===== src/rtl/step_request_queue_if.sv =====
// Handshake bundle between the edge conditioner/executor side and the step request queue.
// Carries edge pulses, clear and ack inward; req, pending count, overflow and busy outward.
// The queue uses the slave modport; whoever drives edges and acks uses master.
interface step_request_queue_if #(
  parameter int DEPTH_W = 4
);
  logic               edge_in;
  logic               clear;
  logic               ack;
  logic               req;
  logic [DEPTH_W-1:0] pending;
  logic               overflow;
  logic               busy;

  modport master (
    output edge_in, clear, ack,
    input  req, pending, overflow, busy
  );

  modport slave (
    input  edge_in, clear, ack,
    output req, pending, overflow, busy
  );
endinterface


===== src/rtl/step_request_queue.sv =====
// Queues debounced edge pulses and replays each one as a req/ack transaction to the core.
// Latency: edge -> pending next cycle -> req the cycle after; req drops the cycle after ack.
// Backpressure: req is held indefinitely until ack; excess edges count up to a saturating max with sticky overflow.
module step_request_queue #(
  parameter int DEPTH_W   = 4,
  parameter int LOCKOUT   = 1000,
  parameter int LOCKOUT_W = 16
) (
  input logic                clk,
  input logic                reset_n,
  step_request_queue_if.slave bus
);

  typedef enum logic {IDLE, REQ} state_t;

  localparam logic [DEPTH_W-1:0]   PEND_MAX  = '1;
  localparam logic [LOCKOUT_W-1:0] LOCK_LOAD = LOCKOUT_W'(LOCKOUT);

  state_t               state;
  logic                 req_q;
  logic [DEPTH_W-1:0]   pend_q;
  logic                 ovf_q;
  logic [LOCKOUT_W-1:0] lock_cnt;
  logic                 accept;
  logic                 dequeue;

  // An edge only counts when the bounce window from the previous accepted edge has expired.
  assign accept  = bus.edge_in && (lock_cnt == '0);
  // The core consumes one pending entry when it acks an outstanding request.
  assign dequeue = (state == REQ) && bus.ack;

  // Bounce lockout: reload on every accepted edge, count down to zero otherwise.
  always_ff @(posedge clk or negedge reset_n) begin
    if (!reset_n) begin
      lock_cnt <= '0;
    end else if (bus.clear) begin
      lock_cnt <= '0;
    end else if (accept) begin
      lock_cnt <= LOCK_LOAD;
    end else if (lock_cnt != '0) begin
      lock_cnt <= lock_cnt - 1'b1;
    end
  end

  // Pending count: a simultaneous accept and dequeue cancel out, so no overflow is flagged at max.
  always_ff @(posedge clk or negedge reset_n) begin
    if (!reset_n) begin
      pend_q <= '0;
      ovf_q  <= 1'b0;
    end else if (bus.clear) begin
      pend_q <= '0;
      ovf_q  <= 1'b0;
    end else begin
      case ({accept, dequeue})
        2'b10: begin
          if (pend_q == PEND_MAX) begin
            ovf_q <= 1'b1;
          end else begin
            pend_q <= pend_q + 1'b1;
          end
        end
        2'b01:   pend_q <= pend_q - 1'b1;
        default: pend_q <= pend_q;
      endcase
    end
  end

  // Handshake FSM: one req per pending entry, always passing through IDLE between transactions.
  always_ff @(posedge clk or negedge reset_n) begin
    if (!reset_n) begin
      state <= IDLE;
      req_q <= 1'b0;
    end else if (bus.clear) begin
      state <= IDLE;
      req_q <= 1'b0;
    end else begin
      case (state)
        IDLE: begin
          if (pend_q != '0) begin
            state <= REQ;
            req_q <= 1'b1;
          end
        end
        REQ: begin
          if (bus.ack) begin
            state <= IDLE;
            req_q <= 1'b0;
          end
        end
        default: begin
          state <= IDLE;
          req_q <= 1'b0;
        end
      endcase
    end
  end

  assign bus.req      = req_q;
  assign bus.pending  = pend_q;
  assign bus.overflow = ovf_q;
  assign bus.busy     = req_q | (pend_q != '0);

endmodule


===== src/flat_wrapper.sv =====
// flat-port wrapper written by rule: the top's interface ports become plain ports
module step_request_queue_flat 
#(
  parameter int DEPTH_W   = 4,
  parameter int LOCKOUT   = 1000,
  parameter int LOCKOUT_W = 16
)
  (clk, reset_n, bus_edge_in, bus_clear, bus_ack, bus_req, bus_pending, bus_overflow, bus_busy);
  step_request_queue_if #(.DEPTH_W(DEPTH_W)) bus_i ();
  input logic clk;
  input logic reset_n;
  input wire logic [$bits(bus_i.edge_in)-1:0] bus_edge_in;
  input wire logic [$bits(bus_i.clear)-1:0] bus_clear;
  input wire logic [$bits(bus_i.ack)-1:0] bus_ack;
  output wire logic [$bits(bus_i.req)-1:0] bus_req;
  output wire logic [$bits(bus_i.pending)-1:0] bus_pending;
  output wire logic [$bits(bus_i.overflow)-1:0] bus_overflow;
  output wire logic [$bits(bus_i.busy)-1:0] bus_busy;
  assign bus_i.edge_in = bus_edge_in;
  assign bus_i.clear = bus_clear;
  assign bus_i.ack = bus_ack;
  assign bus_req = bus_i.req;
  assign bus_pending = bus_i.pending;
  assign bus_overflow = bus_i.overflow;
  assign bus_busy = bus_i.busy;
  step_request_queue #(.DEPTH_W(DEPTH_W), .LOCKOUT(LOCKOUT), .LOCKOUT_W(LOCKOUT_W)) u_core (.clk(clk), .reset_n(reset_n), .bus(bus_i));
endmodule

===== config.mk =====
export PLATFORM = ihp-sg13g2
export DESIGN_NAME = step_request_queue_flat
export DESIGN_NICKNAME = d
export VERILOG_FILES = /design/src/rtl/step_request_queue_if.sv /design/src/rtl/step_request_queue.sv /design/src/flat_wrapper.sv
export SDC_FILE = /design/constraint.sdc
export NUM_CORES = 1
export LEC_CHECK = 0
export BUFFER_PORTS_ARGS = -buffer_cell sg13g2_buf_2
export CORE_AREA = 17 17 80 83
export DETAILED_ROUTE_END_ITERATION = 10
export DIE_AREA = 0 0 97 100
export GPL_ROUTABILITY_DRIVEN = 0
export PLACE_DENSITY = 0.83
export SLEW_MARGIN = 20
export SYNTH_ARGS = -nofsm -noshare
export SYNTH_HDL_FRONTEND = slang
export SYNTH_SLANG_ARGS = --single-unit

===== constraint.sdc =====
create_clock -name clk -period 1.4 [get_ports clk]
set_input_delay 0.07 -clock clk [delete_from_list [all_inputs] [get_ports clk]]
set_output_delay 0.07 -clock clk [all_outputs]
set_load 0.05 [all_outputs]

==> results of run 1 <==
==> synthesized netlist by cell type <==
library cell	number
nor4_2	2
mux2_1	1
nand2_1	8
dfrbpq_1	23
nand4_1	4
xor2_1	3
nand2b_1	3
a21oi_1	15
and4_1	2
or2_1	1
nor3_1	6
and2_1	2
a221oi_1	1
o21ai_1	10
xnor2_1	2
or3_1	5
nor2_1	14
or4_1	2
nor4_1	4
and3_1	2
nor3_2	1
nor2b_1	2
buf_1	1
inv_1	6
nand3_1	2
==> critical path: stages (launching register included) <==
cell and delay (ns):
dfrbpq_1 0.23, nor4_2 0.27, nand4_1 0.33, nor3_1 0.20, a21oi_1 0.07, nor2_1 0.07
==> final cells by class <==
class / instances / area (µm²) / area share, %
Inverter: 6 / 32.7 / 1.38
Sequential cell: 23 / 1130 / 47.7
Multi-Input combinational cell: 92 / 931 / 39.4
Clock buffer: 5 / 45.4 / 1.92
Clock inverter: 1 / 5.44 / 0.231
Timing Repair Buffer: 25 / 220 / 9.30
==> flip-flops by register name (all words and copies together), names as in the netlist <==
register             cells
u_core.bus.req           1
u_core.bus.overflow      1
u_core.lock_cnt         16
u_core.bus.pending       4
u_core.state             1
==> where the power goes <==
part / internal, mW / switching [mW] / total, mW
Sequential: 1.15 / 0.129 / 1.27
Combinational: 0.346 / 0.509 / 0.855
Clock: 0.0737 / 0.137 / 0.211
==> cell families (layout without fill, tap and decap cells) <==
family                    Yosys count  after routing  share of synthesized area (%)
muxes                               1              1                          0.865
xor gates and xnor gates            5              5                           3.46
and+or+nand+nor                    60             60                           28.5
buffers and inverters               7             37                           1.90
AOI/OAI and AO/OA                  26             26                           11.5
DFF                                23             23                           53.7
==> stage by stage <==
stage               setup WS [ns]  power [mW]  cells  hold WS, ns
floorplan                   0.261        1.87    122        0.167
global route              0.00176        2.48    152       0.0499
finish                      0.124        2.34    152       0.0743
detailed placement          0.106        2.10    141        0.219
global placement            0.132        2.06    141        0.218
CTS                        0.0823        2.30    147      0.00547
==> worst paths after layout <==
check	end	cells past startpoint	slack (ns)	start
min in group clk	u_core.bus.req	3	0.09	bus_ack
max in group asynchronous	u_core.state	2	1.02	reset_n
max reg2reg	u_core.lock_cnt[12]	5	0.12	u_core.lock_cnt[6]
max	u_core.lock_cnt[12]	5	0.12	u_core.lock_cnt[6]
min reg2reg	u_core.lock_cnt[15]	2	0.29	u_core.lock_cnt[15]
min	u_core.lock_cnt[12]	1	0.07	reset_n
==> metal layers <==
layer / global-route usage, % / wire length (µm) / vias to the layer above
Metal3: 7.82 / 1480 / 16
Metal1: - / - / 522
Metal2: 14.9 / 1850 / 462
Metal5: 0 / 0 / -
Metal4: 0 / 48 / 0
==> repair_timing <==
item	CTS	global route
setup endpoints to repair	0	11
hold endpoints to repair	0	2
hold buffers	0	1
setup buffers	0	4
==> results.cfg, run 1 <==
[outcome]
run_status = finished clean

[grt]
grt_max_degree = 9
globalRouteOverflowTotal = 0
track_usage_pct = 5.40
antenna_found_initial = 0
first_global_vias = 963
grt_pass1_wl_mm = 5.53

[die]
ios = 12
die_x_um = 97
rows = 16
start_util_pct = 55.6
core-area_um2 = 3770
die-area_um2 = 9700
fp.dieH_um = 100
n_tap_cell = 0

[sta]
drv_slew = 0
fmax_mhz = 784
worst_slew_pin_slew_ns = 0.296
finalHoldViolCount = 0
finalSetupViolations = 0
fin_skew_ns = 0.0118
tns_ns = 0
slew-limit-headroom_pct = 88.2
drv_fanout = 0
fin_crit_sh_pct = 91.1
fin_crit_ns = 1.28
rsz0062_at_grt = false

[clock_tree]
clk_latency_ns = 0.21
cts_tree = done
cts_buffer_depth = 2
root_buffer = buf_2
clk_pin_slew_ns = 0.08
cts_made_buffers = 5
cts_resized = 0
clock-sinks = 23
htree_levels = 2

[final_layout]
fillCellCount = 199
nNetsFinal = 158
final_cell_mix = dfrbpq_1, buf_2, a21oi_1, nor2_1, buf_1
drive_gt1_share_pct = 13.8
diodes = 0
fin_area_um2 = 2360
fin_util_pct = 62.5
syn_to_final_growth_pct = 12.5
final_common_cell = dfrbpq_1

[pwr]
p_leak_nw = 98.7
pwr_density_cell_nw_per_um2 = 992
ir_worst_vdd_uv = 6990

[route]
ant_nets = 0
wl_mm = 3.38
avgViaCountPerCell = 6.58
drtIter0Drc = 75
via_count = 1000
first_pass_iters = 4
drc_errors = 0
avgRoutedWirePerCell_um = 22.2

[synth]
synth_nets = 127
postSynthCellCount = 122
synth_top_area_cell = dfrbpq_1
ys_types = 25
yosysWarnings = 1
ys_seq_area_share_pct = 53.7
ys_ff_latch = 23
syn-cell-area_um2 = 2100
avgSynthCellArea_um2 = 17.2
yosys.area.top_type_share_pct = 53.7
netlist_top_cells_area = dfrbpq_1, a21oi_1, nor2_1

[placed_design]
dp_hpwl_mm = 2.53
numPortBuffers = 11
placed_cell_area_um2 = 2260

[setup_path]
worst_setup_path_end_kind = register
critPathRequiredTime_ns = 1.49
startpoint_type = register
crit_fanout = 5
criticalPathCategory = register to register
cp.arrival_ns = 1.36

[run]
max_cap_violations = 0

[min_path]
hold_path_class = primary input to async pin
No activity file was read; power rests on OpenSTA's default activity.
==> run 2: changes to the inputs <==
--- a/config.mk
+++ b/config.mk
@@ -6,11 +6,11 @@
 export NUM_CORES = 1
 export LEC_CHECK = 0
 export BUFFER_PORTS_ARGS = -buffer_cell sg13g2_buf_2
-export CORE_AREA = 17 17 80 83
+export CORE_MARGIN = 17
+export CORE_UTILIZATION = 52
 export DETAILED_ROUTE_END_ITERATION = 10
-export DIE_AREA = 0 0 97 100
 export GPL_ROUTABILITY_DRIVEN = 0
-export PLACE_DENSITY = 0.83
+export PLACE_DENSITY = 0.84
 export SLEW_MARGIN = 20
 export SYNTH_ARGS = -nofsm -noshare
 export SYNTH_HDL_FRONTEND = slang
==> constraint.sdc (replaced) <==
create_clock -name clk -period 1.1 [get_ports clk]
set_input_delay 0.055 -clock clk [delete_from_list [all_inputs] [get_ports clk]]
set_output_delay 0.055 -clock clk [all_outputs]
set_load 0.05 [all_outputs]
==> results.cfg, run 2 (same netlist as run 1, synthesis figures left out) <==
[outcome]
run_status = finished, violations left
failed_checks = negative setup slack

[min_path]
hold_path_class = primary input to async pin

[pwr]
p_comb_share_pct = 43.6
pwr_density_cell_nw_per_um2 = 1250
power.switching_mw = 1.15
ir_worst_vdd_uv = 9540
p_sw_share_pct = 34.8
clkPwrFrac_pct = 8.7
power.internal_mw = 2.16
p_leak_nw = 91.6
seq_power_share_pct = 47.7

[clock_tree]
clock-sinks = 23
htree_levels = 2
cts_buffer_depth = 2
clk_pin_slew_ns = 0.07
root_buffer = buf_2
clk_latency_ns = 0.20
cts_made_buffers = 5
cts_tree = done

[sta]
drv_fanout = 0
worst_slew_pin_slew_ns = 0.251
fin_crit_ns = 1.18
fmax_mhz = 845
finalHoldViolCount = 0
fin_crit_sh_pct = 108
fin_skew_ns = 0.0139
final.setup.worst_slack_ns = -0.0839
finalSetupViolations = 13
drv_slew = 0
slew-limit-headroom_pct = 90.0
rsz0062_at_grt = true
tns_ns = -0.433

[final_layout]
syn_to_final_growth_pct = 26.1
final_common_cell = buf_1
fin_area_um2 = 2650
drive_gt1_share_pct = 27.4
fin_util_pct = 69.6
final_cell_mix = buf_1, buf_2, dfrbpq_1, o21ai_1
fillCellCount = 158
nNetsFinal = 179
diodes = 0
largest_reg_flops = 16
top_register = u_core.lock_cnt

[run]
max_cap_violations = 0

[route]
avgViaCountPerCell = 6.66
avgRoutedWirePerCell_um = 23.6
drtIter0Drc = 134
first_pass_iters = 4
via_count = 1166
drc_errors = 0
wl_mm = 4.12
ant_nets = 0

[placed_design]
numPortBuffers = 11
dp_hpwl_mm = 2.91
placed_cell_area_um2 = 2410
dp_slack_ns = -0.0816

[grt]
first_global_vias = 1154
grt_max_degree = 9
grt_pass1_wl_mm = 6.93
globalRouteOverflowTotal = 0
antenna_found_initial = 0
track_usage_pct = 6.79

[setup_path]
r2r_slack_ns = -0.08
worst_setup_path_end_kind = register
startpoint_type = register
criticalPathCategory = register to register
critPathRequiredTime_ns = 1.19
cp.arrival_ns = 1.27
crit_fanout = 4

[die]
rows = 16
n_tap_cell = 0
start_util_pct = 55.2
core-area_um2 = 3800
die_x_um = 97.5
fp.dieH_um = 97.5
die-area_um2 = 9510
ios = 12
## run 2: timing repair
item	CTS	global route
pin swaps	5	13
resized for setup	10	15
setup buffers	3	2
hold endpoints to repair	3	0
hold buffers	1	0
endpoints found under the setup margin	19	22
## run 2: critical path, cell delays in order, from the launching register on
cell	delay (ns)
dfrbpq_1	0.20
nor4_2	0.21
and4_2	0.26
buf_2	0.11
a21oi_2	0.05
nor2b_1	0.08
mux2_1	0.17
## run 2: path summary, 6_finish.rpt
check                               startpoint                    end  cells past startpoint
max                         u_core.lock_cnt[0]  u_core.bus.pending[0]                      6
min                                    reset_n    u_core.lock_cnt[13]                      1
max reg2reg                 u_core.lock_cnt[0]  u_core.bus.pending[0]                      6
min reg2reg                u_core.lock_cnt[15]    u_core.lock_cnt[15]                      2
max in group asynchronous              reset_n           u_core.state                      2
min in group clk                       bus_ack         u_core.bus.req                      3
## run 2: routing by layer
metal   part of all wire (%)  wire length, µm  GRT usage, %
Metal3                    38             1570          9.02
Metal4                    11              442         0.949
Metal2                    51             2100          18.6
Metal5                  0.22                9             0
## run 2: cell type report
cell class                 instances  area [µm²]  area share [%]
multi-input combinational         92        1040            39.2
timing repair buffer              46         381            14.4
clock inverter                     1        5.44           0.206
sequential                        23        1130            42.7
clock buffer                       7        59.9            2.26
inverter                           6        32.7            1.23
## run 2: stage by stage
stage	std cells	power, mW	hold WS, ns
after floorplan	122	2.38	0.152
after global placement	161	2.75	0.214
after detailed placement	161	2.82	0.210
after CTS	173	3.19	0.0392
after global routing	175	3.52	0.0176
final	175	3.32	0.0449
## run 2: power by group through the flow
stage / Clock (mW) / Combinational [mW] / Sequential [mW]
after global routing: 0.336 / 1.58 / 1.60
after global placement: 0 / 1.17 / 1.59
after CTS: 0.295 / 1.32 / 1.58
final: 0.288 / 1.45 / 1.58
after detailed placement: 0 / 1.22 / 1.60
after floorplan: 0 / 0.662 / 1.72
==> run 3: changes to the inputs <==
==> constraint.sdc (replaced) <==
create_clock -name clk -period 1.1 [get_ports clk]
set_input_delay 0 -clock clk [delete_from_list [all_inputs] [get_ports clk]]
set_output_delay 0 -clock clk [all_outputs]
set_load 0.05 [all_outputs]
==> results.cfg, run 3 (same netlist as run 1, synthesis figures left out) <==
[outcome]
run_status = finished, violations left
failed_checks = negative setup slack

[clock_tree]
clk_latency_ns = 0.20
root_buffer = buf_2
clk_pin_slew_ns = 0.07
clock-sinks = 23
cts_tree = done
cts_buffer_depth = 2
htree_levels = 2
cts_made_buffers = 5

[final_layout]
fin_util_pct = 70.0
largest_reg_flops = 16
final_common_cell = buf_1
final_cell_mix = buf_1, buf_2, dfrbpq_1, o21ai_1
syn_to_final_growth_pct = 26.9
top_register = u_core.lock_cnt
diodes = 0
fillCellCount = 156
nNetsFinal = 180
drive_gt1_share_pct = 27.3

[sta]
hold_ws_ns = 0.0215
fin_skew_ns = 0.0134
finalHoldViolCount = 0
rsz0062_at_grt = true
finalSetupViolations = 14
fmax_mhz = 843
drv_slew = 0
final.setup.worst_slack_ns = -0.0856
slew-limit-headroom_pct = 90.0
fin_crit_ns = 1.19
worst_slew_pin_slew_ns = 0.252
drv_fanout = 0
tns_ns = -0.468
fin_crit_sh_pct = 108

[route]
drc_errors = 0
metal2Wirelength_mm = 2.14
avgRoutedWirePerCell_um = 23.6
via_count = 1169
first_pass_iters = 4
wl_metal4_um = 413
ant_nets = 0
wl_mm = 4.15
avgViaCountPerCell = 6.64
drtIter0Drc = 126
metal3_length_mm = 1.59

[setup_path]
r2r_slack_ns = -0.09
worst_setup_path_end_kind = register
crit_fanout = 4
cp.arrival_ns = 1.27
rr_worst_depth = 6
r2r_end = u_core.bus.pending[0]
r2r-start = u_core.lock_cnt[0]
startpoint_type = register
critPathRequiredTime_ns = 1.19
criticalPathCategory = register to register

[grt]
globalRouteOverflowTotal = 0
track_usage_pct = 6.79
antenna_found_initial = 0
grt_pass1_wl_mm = 6.93
first_global_vias = 1154
grt_max_degree = 9

[die]
core-area_um2 = 3800
die_x_um = 97.5
ios = 12
fp.dieH_um = 97.5
n_tap_cell = 0
start_util_pct = 55.2
die-area_um2 = 9510
rows = 16

[pwr]
pwr_density_cell_nw_per_um2 = 1250
p_leak_nw = 91.2
ir_worst_vdd_uv = 9550

[min_path]
min_from = bus_ack
hold_depth = 3
holdPathEnd = u_core.bus.req
hold_path_class = primary input to register

[placed_design]
numPortBuffers = 11
dp_hpwl_mm = 2.91

[run]
max_cap_violations = 0
run 3: report_power, final:
part           switching (mW)  internal, mW
clock network           0.174         0.114
registers               0.122          1.46
logic                   0.861         0.591
total                    1.16          2.17
run 3: routing by layer:
metal   part of all wire, %  vias up  GRT usage, %
Metal1                    -      567             -
Metal2                   52      543          18.6
Metal3                   38       59          9.02
Metal4                   10        0         0.949
Metal5                    0        -             0
run 3: final cells by class:
class / count / area [µm²] / area share [%]
Multi-Input combinational cell: 92 / 1040 / 38.9
Timing Repair Buffer: 47 / 397 / 14.9
Clock buffer: 7 / 59.9 / 2.25
Sequential cell: 23 / 1130 / 42.5
Inverter: 6 / 32.7 / 1.23
Clock inverter: 1 / 5.44 / 0.204
run 3: repair_timing:
action | 4_1_cts | 5_1_grt
resized for setup | 10 | 15
hold buffers | 2 | 0
setup buffers | 3 | 2
pin swaps | 5 | 13
endpoints found under the setup margin | 19 | 22
endpoints found under the hold margin | 5 | 0
run 3: per-stage QoR:
| stage | power [mW] | worst slack (ns) | cells | area, µm² |
|---|---|---|---|---|
| global route | 3.52 | -0.136 | 176 | 2660 |
| global placement | 2.75 | -0.0346 | 161 | 2410 |
| finish | 3.32 | -0.0856 | 176 | 2660 |
| floorplan | 2.38 | -0.0174 | 122 | 2100 |
| CTS | 3.19 | -0.0626 | 174 | 2580 |
| detailed placement | 2.82 | -0.0816 | 161 | 2410 |
run 3: worst max-delay path, stage by stage (launching register included):
cell and delay [ns]:
dfrbpq_1 0.20, nor4_2 0.21, and4_2 0.26, buf_2 0.11, a21oi_2 0.05, nor2b_1 0.08, mux2_1 0.17
run 3: worst max path at each step:
| stage | from | to | slack [ns] |
|---|---|---|---|
| global placement | u_core.lock_cnt[3] | u_core.lock_cnt[10] | -0.03 |
| finish | u_core.lock_cnt[0] | u_core.bus.pending[0] | -0.09 |
| floorplan | u_core.lock_cnt[3] | u_core.lock_cnt[10] | -0.02 |
| detailed placement | u_core.lock_cnt[10] | u_core.bus.pending[2] | -0.08 |
| CTS | u_core.lock_cnt[3] | u_core.bus.pending[0] | -0.06 |
| global route | u_core.lock_cnt[0] | u_core.bus.pending[1] | -0.14 |
